## src/rtl/temp_monitor_pkg.sv

```systemverilog
// Shared defaults and types for the temperature monitoring datapath.
package temp_monitor_pkg;
  localparam int unsigned SUM_W_DEF     = 16;
  localparam int unsigned CNT_W_DEF     = 8;
  localparam int unsigned TEMP_LOW_DEF  = 19;
  localparam int unsigned TEMP_HIGH_DEF = 26;

  localparam logic [7:0] AVG_MAX = 8'd255;

  typedef enum logic [1:0] {
    IDLE   = 2'd0,
    DIVIDE = 2'd1,
    ROUND  = 2'd2,
    DONE   = 2'd3
  } state_e;
endpackage

```

## src/rtl/temp_average_divider_if.sv

```systemverilog
// Request/result bundle between the sensor aggregation stage and the averaging divider.
interface temp_average_divider_if #(
  parameter int unsigned SUM_W = 16,
  parameter int unsigned CNT_W = 8
);
  logic             start_i;
  logic [SUM_W-1:0] temp_sum_i;
  logic [CNT_W-1:0] nr_active_sensors_i;
  logic             busy_o;
  logic             valid_o;
  logic [7:0]       temp_avg_o;
  logic             overflow_o;
  logic             div_by_zero_o;
  logic             alert_low_o;
  logic             alert_high_o;

  modport master (
    output start_i, temp_sum_i, nr_active_sensors_i,
    input  busy_o, valid_o, temp_avg_o, overflow_o, div_by_zero_o,
           alert_low_o, alert_high_o
  );

  modport slave (
    input  start_i, temp_sum_i, nr_active_sensors_i,
    output busy_o, valid_o, temp_avg_o, overflow_o, div_by_zero_o,
           alert_low_o, alert_high_o
  );
endinterface

```

## src/rtl/seq_divider_core.sv

```systemverilog
// Radix-2 restoring divider: one quotient bit per step, operands captured on load.
module seq_divider_core
  import temp_monitor_pkg::*;
#(
  parameter int unsigned SUM_W = SUM_W_DEF,
  parameter int unsigned CNT_W = CNT_W_DEF
) (
  input  logic             clk_i,
  input  logic             rst_i,
  input  logic             load_i,
  input  logic             step_i,
  input  logic [SUM_W-1:0] dividend_i,
  input  logic [CNT_W-1:0] divisor_i,
  output logic [SUM_W-1:0] quot_o,
  output logic [CNT_W:0]   rem_o,
  output logic [CNT_W-1:0] divisor_o,
  output logic             last_o
);
  localparam int unsigned IW = $clog2(SUM_W + 1);

  logic [SUM_W-1:0] quot_q;
  logic [CNT_W:0]   rem_q;
  logic [CNT_W-1:0] div_q;
  logic [IW-1:0]    iter_q;
  logic [CNT_W:0]   rem_sh;
  logic [CNT_W+1:0] diff;

  // rem stays below the divisor, so its top bit is free to take the shifted-in quotient MSB
  always_comb begin
    rem_sh = {rem_q[CNT_W-1:0], quot_q[SUM_W-1]};
    diff   = {1'b0, rem_sh} - {2'b00, div_q};
  end

  always_ff @(posedge clk_i) begin
    if (rst_i) begin
      quot_q <= '0;
      rem_q  <= '0;
      div_q  <= '0;
      iter_q <= '0;
    end else if (load_i) begin
      quot_q <= dividend_i;
      rem_q  <= '0;
      div_q  <= divisor_i;
      iter_q <= '0;
    end else if (step_i) begin
      iter_q <= iter_q + 1'b1;
      if (diff[CNT_W+1]) begin
        rem_q  <= rem_sh;
        quot_q <= {quot_q[SUM_W-2:0], 1'b0};
      end else begin
        rem_q  <= diff[CNT_W:0];
        quot_q <= {quot_q[SUM_W-2:0], 1'b1};
      end
    end
  end

  always_comb begin
    quot_o    = quot_q;
    rem_o     = rem_q;
    divisor_o = div_q;
    last_o    = (iter_q == IW'(SUM_W - 1));
  end
endmodule

```

## src/rtl/temp_average_divider.sv

```systemverilog
// Rounded average temperature with saturation and low/high threshold classification.
module temp_average_divider
  import temp_monitor_pkg::*;
#(
  parameter int unsigned SUM_W     = SUM_W_DEF,
  parameter int unsigned CNT_W     = CNT_W_DEF,
  parameter int unsigned TEMP_LOW  = TEMP_LOW_DEF,
  parameter int unsigned TEMP_HIGH = TEMP_HIGH_DEF
) (
  input  logic                  clk_i,
  input  logic                  rst_i,
  temp_average_divider_if.slave bus
);
  localparam logic [7:0] LOW8  = 8'(TEMP_LOW);
  localparam logic [7:0] HIGH8 = 8'(TEMP_HIGH);

  state_e           state_q, state_d;
  logic             accept, load, step;
  logic             dz_q;
  logic [SUM_W:0]   q_q, q_d;
  logic             round_up;
  logic             over;
  logic [7:0]       avg_sat;
  logic [SUM_W-1:0] quot;
  logic [CNT_W:0]   rem;
  logic [CNT_W-1:0] divisor;
  logic             last;

  seq_divider_core #(
    .SUM_W (SUM_W),
    .CNT_W (CNT_W)
  ) u_core (
    .clk_i      (clk_i),
    .rst_i      (rst_i),
    .load_i     (load),
    .step_i     (step),
    .dividend_i (bus.temp_sum_i),
    .divisor_i  (bus.nr_active_sensors_i),
    .quot_o     (quot),
    .rem_o      (rem),
    .divisor_o  (divisor),
    .last_o     (last)
  );

  always_ff @(posedge clk_i) begin
    if (rst_i) state_q <= IDLE;
    else       state_q <= state_d;
  end

  // The valid cycle is already IDLE, so a start coinciding with it must be masked here
  always_comb begin
    state_d = state_q;
    accept  = 1'b0;
    load    = 1'b0;
    step    = 1'b0;
    unique case (state_q)
      IDLE: begin
        if (bus.start_i && !bus.valid_o) begin
          accept = 1'b1;
          if (bus.nr_active_sensors_i == '0) begin
            state_d = DONE;
          end else begin
            load    = 1'b1;
            state_d = DIVIDE;
          end
        end
      end
      DIVIDE: begin
        step = 1'b1;
        if (last) state_d = ROUND;
      end
      ROUND:   state_d = DONE;
      DONE:    state_d = IDLE;
      default: state_d = IDLE;
    endcase
    bus.busy_o = (state_q != IDLE);
  end

  always_comb begin
    round_up = ({rem, 1'b0} >= {2'b00, divisor});
    q_d      = {1'b0, quot} + (SUM_W + 1)'(round_up);
    over     = |q_q[SUM_W:8];
    avg_sat  = over ? AVG_MAX : q_q[7:0];
  end

  always_ff @(posedge clk_i) begin
    if (rst_i) begin
      dz_q              <= 1'b0;
      q_q               <= '0;
      bus.valid_o       <= 1'b0;
      bus.temp_avg_o    <= '0;
      bus.overflow_o    <= 1'b0;
      bus.div_by_zero_o <= 1'b0;
      bus.alert_low_o   <= 1'b0;
      bus.alert_high_o  <= 1'b0;
    end else begin
      bus.valid_o <= 1'b0;
      if (accept) dz_q <= (bus.nr_active_sensors_i == '0);
      if (state_q == ROUND) q_q <= q_d;
      if (state_q == DONE) begin
        bus.valid_o <= 1'b1;
        if (dz_q) begin
          bus.temp_avg_o    <= '0;
          bus.overflow_o    <= 1'b0;
          bus.div_by_zero_o <= 1'b1;
          bus.alert_low_o   <= 1'b0;
          bus.alert_high_o  <= 1'b0;
        end else begin
          bus.temp_avg_o    <= avg_sat;
          bus.overflow_o    <= over;
          bus.div_by_zero_o <= 1'b0;
          bus.alert_low_o   <= (avg_sat < LOW8);
          bus.alert_high_o  <= (avg_sat > HIGH8);
        end
      end
    end
  end
endmodule

```

## src/flat_wrapper.sv

```systemverilog
// flat-port wrapper written by rule: the top's interface ports become plain ports
module temp_average_divider_flat import temp_monitor_pkg::*;
#(
  parameter int unsigned SUM_W     = SUM_W_DEF,
  parameter int unsigned CNT_W     = CNT_W_DEF,
  parameter int unsigned TEMP_LOW  = TEMP_LOW_DEF,
  parameter int unsigned TEMP_HIGH = TEMP_HIGH_DEF
)
  (clk_i, rst_i, bus_start_i, bus_temp_sum_i, bus_nr_active_sensors_i, bus_busy_o, bus_valid_o, bus_temp_avg_o, bus_overflow_o, bus_div_by_zero_o, bus_alert_low_o, bus_alert_high_o);
  temp_average_divider_if #(.SUM_W(SUM_W), .CNT_W(CNT_W)) bus_i ();
  input  logic clk_i;
  input  logic rst_i;
  input wire logic [$bits(bus_i.start_i)-1:0] bus_start_i;
  input wire logic [$bits(bus_i.temp_sum_i)-1:0] bus_temp_sum_i;
  input wire logic [$bits(bus_i.nr_active_sensors_i)-1:0] bus_nr_active_sensors_i;
  output wire logic [$bits(bus_i.busy_o)-1:0] bus_busy_o;
  output wire logic [$bits(bus_i.valid_o)-1:0] bus_valid_o;
  output wire logic [$bits(bus_i.temp_avg_o)-1:0] bus_temp_avg_o;
  output wire logic [$bits(bus_i.overflow_o)-1:0] bus_overflow_o;
  output wire logic [$bits(bus_i.div_by_zero_o)-1:0] bus_div_by_zero_o;
  output wire logic [$bits(bus_i.alert_low_o)-1:0] bus_alert_low_o;
  output wire logic [$bits(bus_i.alert_high_o)-1:0] bus_alert_high_o;
  assign bus_i.start_i = bus_start_i;
  assign bus_i.temp_sum_i = bus_temp_sum_i;
  assign bus_i.nr_active_sensors_i = bus_nr_active_sensors_i;
  assign bus_busy_o = bus_i.busy_o;
  assign bus_valid_o = bus_i.valid_o;
  assign bus_temp_avg_o = bus_i.temp_avg_o;
  assign bus_overflow_o = bus_i.overflow_o;
  assign bus_div_by_zero_o = bus_i.div_by_zero_o;
  assign bus_alert_low_o = bus_i.alert_low_o;
  assign bus_alert_high_o = bus_i.alert_high_o;
  temp_average_divider #(.SUM_W(SUM_W), .CNT_W(CNT_W), .TEMP_LOW(TEMP_LOW), .TEMP_HIGH(TEMP_HIGH)) u_core (.clk_i(clk_i), .rst_i(rst_i), .bus(bus_i));
endmodule
```

## config.mk

```make
export PLATFORM = ihp-sg13g2
export DESIGN_NAME = temp_average_divider_flat
export DESIGN_NICKNAME = d
export VERILOG_FILES = /design/src/rtl/temp_monitor_pkg.sv /design/src/rtl/temp_average_divider_if.sv /design/src/rtl/seq_divider_core.sv /design/src/rtl/temp_average_divider.sv /design/src/flat_wrapper.sv
export SDC_FILE = /design/constraint.sdc
export NUM_CORES = 1
export LEC_CHECK = 0
export ABC_AREA = 1
export ABC_CLOCK_PERIOD_IN_PS = 2840
export BUFFER_PORTS_ARGS = -buffer_cell sg13g2_buf_1
export CORE_ASPECT_RATIO = 1.2
export CORE_MARGIN = 24
export CORE_UTILIZATION = 58
export CTS_CLUSTER_DIAMETER = 60
export DETAILED_ROUTE_END_ITERATION = 8
export PLACE_DENSITY = 0.78
export SLEW_MARGIN = 20
export SYNTH_ARGS = -nofsm -noshare
export SYNTH_HDL_FRONTEND = slang
export SYNTH_SLANG_ARGS = --single-unit
```

## constraint.sdc

```tcl
create_clock -name clk_i -period 2.84 [get_ports clk_i]
set_clock_uncertainty 0.05 [all_clocks]
set_input_delay 0.568 -clock clk_i [delete_from_list [all_inputs] [get_ports clk_i]]
set_output_delay 0.568 -clock clk_i [all_outputs]
set_load 0.01 [all_outputs]
```

==> results of run 1 <==
==> registers in the layout, indices dropped and copies added, names as in the netlist <==
name	count
u_core.bus.valid_o	1
u_core.bus.overflow_o	1
u_core.bus.alert_low_o	1
u_core.bus.alert_high_o	1
u_core.u_core.rem_o	9
u_core.state_q	2
u_core.u_core.quot_o	16
u_core.u_core.divisor_o	8
u_core.u_core.iter_q	5
u_core.bus.temp_avg_o	8
u_core.q_q	17
u_core.bus.div_by_zero_o	1
u_core.dz_q	1
==> worst min-delay path: stages, from the launching register on <==
cell and delay, ps:
dfrbpq_1 180, a21oi_1 40, nor3_1 40
==> power groups by stage <==
stage | combinational [mW] | clock [mW] | sequential [mW]
final | 0.394 | 0.708 | 1.50
after global routing | 0.449 | 0.772 | 1.51
after CTS | 0.391 | 0.722 | 1.50
after detailed placement | 0.386 | 0 | 1.51
after global placement | 0.375 | 0 | 1.51
after floorplan | 0.291 | 0 | 1.50
==> through the flow <==
stage	instances	total power, mW	instance area [um2]	utilization	hold slack [ps]
global placement	559	1.89	7540	0.682	236
global route	585	2.73	7980	0.722	263
finish	585	2.60	7980	0.722	240
floorplan	509	1.79	7180	-	229
detailed placement	559	1.90	7540	0.682	232
CTS	585	2.61	7980	0.722	243
==> final cells by class <==
cell class,count,area (um2),share of cell area
sequential,71,3480,0.436
multi-input combinational,304,2810,0.352
tie,71,515,0.0646
timing repair buffer,65,472,0.0591
clock buffer,17,392,0.0491
inverter,48,263,0.0330
clock inverter,9,49.0,0.00614
==> routing by layer <==
metal / vias up / GRT usage / share of wire
Metal3: 85 / 0.104 / 0.42
Metal5: - / 0 / 0.0010
Metal1: 1744 / - / -
Metal4: 2 / 0 / 0.038
Metal2: 1412 / 0.200 / 0.54
==> cells in the mapped netlist, drive strengths merged <==
cell type  count
a22oi         21
tiehi          1
or4            1
a21o           1
a21oi         67
inv           48
xor2           5
nor4           4
nand4          2
nand2b        12
nor2          39
xnor2         17
and2           2
buf           15
o21ai         51
dfrbpq        71
nor2b          4
nand2         56
nand3          9
nor3          13
==> final timing paths <==
path	start	endpoint	slack, ps	depth (start not counted)
max	u_core.u_core.rem_o[2]	u_core.q_q[15]	430	18
min	u_core.bus.div_by_zero_o	u_core.bus.div_by_zero_o	240	2
max reg2reg	u_core.u_core.rem_o[2]	u_core.q_q[15]	430	18
min reg2reg	u_core.bus.div_by_zero_o	u_core.bus.div_by_zero_o	240	2
==> logic make-up after synthesis <==
group,count (synthesis)
xor gates and xnor gates,22
and+or+nand+nor,142
other,1
buffers and inverters,63
AOI/OAI and AO/OA,140
DFF,71
==> impl_results.md, run 1 <==
* Tcrit/Tclk final at 0.850
* DR WL/cell at 20.4 um
* Die X at 146 um
* Number of synthesized register bits at 71
* Buffers and inverters on the worst path at 0
* Post-CTS Setup Bufs at 0
* Chip height at 165 um
* Worst EP required at 3000 ps
* Post-cts resize count at 0
* Layout cell share with drive strength beyond 1 at 0.0479
* Nets at 605
* TNS Setup at 0 ps
* Io pins at 41
* Final setup violation count at 0
* Reg power frac at 0.577
* Synth warnings at 1
* FP Rows at 30
* First-pass GRT wire length at 19700 um
* Filler cells at 553
* Initial antenna violation count at 0
* Iter 0 DRT Violations at 188
* Max-fanout violation count at 1
* Clk root buf: buf_4
* Critical Path Start Type: flop
* Worst min path class: reg -> reg
* Largest net degree at the start of global routing at 17
* Fin. Hold Viols at 0
* Clock Latency Late Sink at 340 ps
* Final worst slack at 426 ps
* Max frequency at 414 MHz
* Synth cell types at 24
* Main combinational cell family by area after synthesis: compound AO/OA/AOI/OAI gates
* H-tree levels at 4
* Via count at 3243
* Complex-gate fraction of the synthesized area at 0.197
* Pwr dens at 326 nW/um2
* Syn_area_per_cell at 15.2 um2
* Status: finished with violations
* DRC Markers at 0
* Synth Instances at 439
* Die area at 24100 um2
* Largest cells by area after synthesis: dfrbpq_1, a21oi_1, o21ai_1
* Slowest-stage cell, CP: nand4_1
* CTS tree: built
* CORE AREA at 11000 um2
* Proportion of power drawn by the clock network at 0.272
* NetSw at 0.577 mW
* Mux cell area share after synthesis at 0
* DP Worst Slack at 457 ps
* Endpoint class of the critical path: flop
* Simple-gate share of the synthesized area at 0.177
* Share of the synthesized area in the top cell type at 0.522
* GRT overflow at 0
* Initial Util at 0.603
* WS Path Type: reg -> reg
* CTS Buf Count at 17
* Actual slew at the worst max-slew pin at 350 ps
* Sequential area share after synthesis at 0.522
* Pint at 2.02 mW
* Minimum clock period at 2410 ps
* I/O Buffers at 40
* Rel. slew slack at 0.861
* CTS Hold Bufs at 0
* # diodes at 0
* Post-synth top area cell: dfrbpq_1
* Arrival @ worst endpoint at 2570 ps
* Placer Congestion at 0.515
* Routed wl Metal4 at 458 um
* Detailed-placement wirelength estimate at 9340 um
* LEAKAGE at 221 nW
* Delay-heaviest family, CP: simple AND/OR/NAND/NOR gates
* RSZ-0062 raised after global routing: no
* Largest stage delay, worst path at 270 ps
* Worst-path fanout max at 6
* Post-synthesis xor/xnor area fraction at 0.0479
* GRT Util Overall at 0.0726
* Combinational share of power at 0.152
* Max-cap violations at 0
* Clock tree buffer depth at 2
* Post-DRT Antenna Nets at 0
* Number of global-route vias before repair at 3276
* Tap Count at 0
* Reg clk slew, reported paths at 30 ps
* Crit path cell chain: xor2_1 -> nor2_1 -> nand2_1 -> nand2_1 -> nand2_2 -> nand2_2 -> nand2_2 -> nand2_2 -> nand4_1 -> nor3_2 -> nand4_1 -> nor3_2 -> nand3_1 -> nor3_2 -> nand2_1 -> nand2_1 -> nand3_1 -> a21oi_1
* Most frequent cells in the layout: dfrbpq_1, tiehi, a21oi_1
* Wire length on Metal2 at 6450 um
* Vias per cell at 5.54
* CTS Sinks at 71
* WL final at 11900 um
* Final slew viol count at 0
* WL Metal3 at 5030 um
* Violations in the final reports: max-fanout violations
* VDD IR max at 3.12 mV
* Layout area overhead at 19.7%
* Sw Ratio at 0.222
* Cell Area, Synth at 6670 um2
* Pre-Repair DR Iteration Count at 5
No activity file was read; power rests on OpenSTA's default activity.
==> run 2, diff against run 1 <==
--- a/config.mk
+++ b/config.mk
@@ -5,15 +5,15 @@
 export SDC_FILE = /design/constraint.sdc
 export NUM_CORES = 1
 export LEC_CHECK = 0
-export ABC_AREA = 1
-export ABC_CLOCK_PERIOD_IN_PS = 2840
+export ABC_AREA = 0
+export ABC_CLOCK_PERIOD_IN_PS = 2500
 export BUFFER_PORTS_ARGS = -buffer_cell sg13g2_buf_1
 export CORE_ASPECT_RATIO = 1.2
 export CORE_MARGIN = 24
-export CORE_UTILIZATION = 58
+export CORE_UTILIZATION = 59
 export CTS_CLUSTER_DIAMETER = 60
 export DETAILED_ROUTE_END_ITERATION = 8
-export PLACE_DENSITY = 0.78
+export PLACE_DENSITY = 0.79
 export SLEW_MARGIN = 20
 export SYNTH_ARGS = -nofsm -noshare
 export SYNTH_HDL_FRONTEND = slang
==> constraint.sdc (replaced) <==
create_clock -name clk_i -period 2.5 [get_ports clk_i]
set_clock_uncertainty 0.05 [all_clocks]
set_input_delay 0.5 -clock clk_i [delete_from_list [all_inputs] [get_ports clk_i]]
set_output_delay 0.5 -clock clk_i [all_outputs]
set_load 0.01 [all_outputs]
==> run 2 against run 1 <==
  * The flow still finishes with violations (max-fanout violations)
  * Fmax up 42%
  * Wire length up 5.6%
  * Combinational power down 31%
  * Setup slack better by 370 ps
  * Non-clock buffer count up 4
  * Core utilization down 1.8 points
  * Final cell count unchanged
  * Critical path depth down 10
  * Critical path type unchanged
  * Largest cell class unchanged
  * Largest power group unchanged
==> impl_results.md, run 2 <==
* Die X at 148 um (was 146 um)
* Final worst slack at 800 ps (was 426 ps)
* Endpoint class of the critical path: flop (unchanged)
* Layout cell share with drive strength beyond 1 at 0.0376 (was 0.0479)
* Violations in the final reports: max-fanout violations (unchanged)
* Placer Congestion at 0.498 (was 0.515)
* Status: finished with violations (unchanged)
* Chip height at 168 um (was 165 um)
* CTS tree: built (unchanged)
* DRC Markers at 0 (unchanged)
* VDD IR max at 4.22 mV (was 3.12 mV)
* First-pass GRT wire length at 20300 um (was 19700 um)
* Worst min path class: reg -> reg (unchanged)
* Pwr Total at 2.72 mW (was 2.60 mW)
* Hold WS at 228 ps (was 240 ps)
* Io pins at 41 (unchanged)
* RSZ-0062 raised after global routing: no (unchanged)
* CORE AREA at 11700 um2 (was 11000 um2)
* Fin. Hold Viols at 0 (unchanged)
* Largest register FFs at 17 (unchanged)
* Initial antenna violation count at 0 (unchanged)
* H-tree levels at 4 (unchanged)
* Post-CTS Setup Bufs at 0 (unchanged)
* Reg clk slew, reported paths at 30 ps (about the same)
* Iter 0 DRT Violations at 213 (was 188)
* Pre-Repair DR Iteration Count at 4 (was 5)
* Arrival @ worst endpoint at 1850 ps (was 2570 ps)
* Minimum clock period at 1700 ps (was 2410 ps)
* Largest net degree at the start of global routing at 17 (unchanged)
* Syn_area_per_cell at 15.6 um2 (was 15.2 um2)
* WL final at 12600 um (was 11900 um)
* Largest cells by area after synthesis: dfrbpq_1, nand2_1, a21oi_1 (was dfrbpq_1, a21oi_1, o21ai_1)
* Post-cts resize count at 0 (unchanged)
* Synth warnings at 1 (unchanged)
* Cell Area, Synth at 7060 um2 (was 6670 um2)
* Pwr dens at 331 nW/um2 (was 326 nW/um2)
* Commonest register cell after synthesis: dfrbpq_1 (unchanged)
* Share of the synthesized area in the top cell type at 0.493 (was 0.522)
* LEAKAGE at 254 nW (was 221 nW)
* Initial Util at 0.603 (about the same)
* Layout area overhead at 16.7% (was 19.7%)
* Synth Instances at 454 (was 439)
* GR Util Metal4 at 0.000735 (was 0)
* WS Path Type: reg -> reg (unchanged)
* Rel. slew slack at 0.853 (was 0.861)
* Worst EP required at 2650 ps (was 3000 ps)
* Tcrit/Tclk final at 0.680 (was 0.850)
* Most frequent cells in the layout: dfrbpq_1, tiehi, buf_1 (was dfrbpq_1, tiehi, a21oi_1)
* Wire length on Metal2 at 7490 um (was 6450 um)
* Number of synthesized register bits at 71 (unchanged)
* Busiest grt layer: Metal2 (unchanged)
* Metal2 Track Usage GR at 0.203 (was 0.200)
* Number of global-route vias before repair at 3331 (was 3276)
* Top-count cell post-synth: dfrbpq_1 (unchanged)
* GRT overflow at 0 (unchanged)
* Max frequency at 588 MHz (was 414 MHz)
* Post-DRT Antenna Nets at 0 (unchanged)
* Detailed-placement wirelength estimate at 10000 um (was 9340 um)
* FP Rows at 31 (was 30)
* Post-synth top cells: dfrbpq_1, nand2_1, a21oi_1, o21ai_1, nor2_1 (was dfrbpq_1, a21oi_1, nand2_1, o21ai_1, inv_1)
* Clk root buf: buf_4 (unchanged)
* Die area at 24800 um2 (was 24100 um2)
* Max-cap violations at 0 (unchanged)
* Via count at 3450 (was 3243)
* Tap Count at 0 (unchanged)
* I/O Buffers at 40 (unchanged)
* DP Worst Slack at 555 ps (was 457 ps)
* Synth cell types at 34 (was 24)
* Sequential area share after synthesis at 0.493 (was 0.522)
* CTS Buf Count at 17 (unchanged)
* Final slew viol count at 0 (unchanged)
* Worst-path fanout max at 6 (unchanged)
* Clock Latency Late Sink at 340 ps (about the same)
* Most flops, register: u_core.q_q (unchanged)
* Max-fanout violation count at 1 (unchanged)
* CTS Sinks at 71 (unchanged)
* TNS Setup at 0 ps (unchanged)
* Filler cells at 561 (was 553)
* Nets at 605 (unchanged)
* Routed wl Metal4 at 433 um (was 458 um)
* Post-synth top area cell: dfrbpq_1 (unchanged)
* Clock tree buffer depth at 2 (unchanged)
* Actual slew at the worst max-slew pin at 368 ps (was 350 ps)
* Critical Path Start Type: flop (unchanged)
* CTS Hold Bufs at 0 (unchanged)
* Final setup violation count at 0 (unchanged)
* Metal3 usage at 0.0950 (was 0.104)
* Vias per cell at 5.90 (was 5.54)
* # diodes at 0 (unchanged)
* DR WL/cell at 21.6 um (was 20.4 um)
* GRT Util Overall at 0.0716 (was 0.0726)
* WL Metal3 at 4650 um (was 5030 um)
run 2: cell types whose count changed after synthesis, moves of 6 or more:
cell | before | now
a221oi_1 | 0 | 6
a21oi_1 | 67 | 50
buf_1 | 15 | 25
buf_2 | 0 | 8
o21ai_1 | 51 | 37
nor4_1 | 4 | 11
a21o_1 | 1 | 8
nor2b_1 | 4 | 10
inv_1 | 47 | 15
nor2_1 | 36 | 29
nand2_1 | 52 | 63
run 2: worst max-delay path, cell delays in order (launching register included):
cell	delay [ps]
dfrbpq_1	220
nand2b_1	150
a21oi_1	160
a221oi_1	130
nand3b_1	160
a221oi_1	370
nor3_1	130
xnor2_1	110
o21ai_1	80
run 2: final cells by class:
cell class,instances,area [um2],area share
clock buffers,17,392,0.0476
repair buffers,69,501,0.0608
tie cells,71,515,0.0625
clock inverters,9,49.0,0.00594
flip-flops and latches,71,3480,0.422
inverters,15,81.6,0.00991
multi-input cells,333,3220,0.391
run 2: cell families (layout without fill, tap and decap cells):
family / count (synthesis) / after routing / share of synthesized area
buffers and inverters: 49 / 110 / 0.0496
AO/OA/AOI/OAI: 120 / 120 / 0.168
XOR/XNOR: 27 / 27 / 0.0555
other: 1 / 71 / 0.00103
AND/OR/NAND/NOR: 185 / 185 / 0.230
flip-flops: 71 / 71 / 0.493
multiplexers: 1 / 1 / 0.00257
run 2: metal layers:
metal / vias to the layer above / share of wire
Metal1: 1810 / -
Metal3: 107 / 0.37
Metal2: 1527 / 0.59
Metal4: 6 / 0.034
Metal5: - / 0.0027
run 2: path summary, 6_finish.rpt:
| kind | start | end | slack (ps) | cells after the start |
|---|---|---|---|---|
| worst min register to register | u_core.bus.temp_avg_o[1] | u_core.bus.temp_avg_o[1] | 230 | 2 |
| worst max-delay path | u_core.u_core.quot_o[15] | u_core.u_core.rem_o[1] | 800 | 8 |
| worst min-delay path | u_core.bus.temp_avg_o[1] | u_core.bus.temp_avg_o[1] | 230 | 2 |
| worst max register to register | u_core.u_core.quot_o[15] | u_core.u_core.rem_o[1] | 800 | 8 |
run 2: through the flow:
step	std cells	utilization	instance area, um2
floorplan	524	-	7570
global placement	559	0.667	7800
detailed placement	559	0.667	7800
CTS	585	0.704	8240
global route	585	0.704	8240
finish	585	0.704	8240
run 2: report_power, final:
group	internal, mW	switching [mW]
sequential	1.60	0.0396
clock	0.493	0.318
combinational	0.101	0.170
total	2.20	0.528
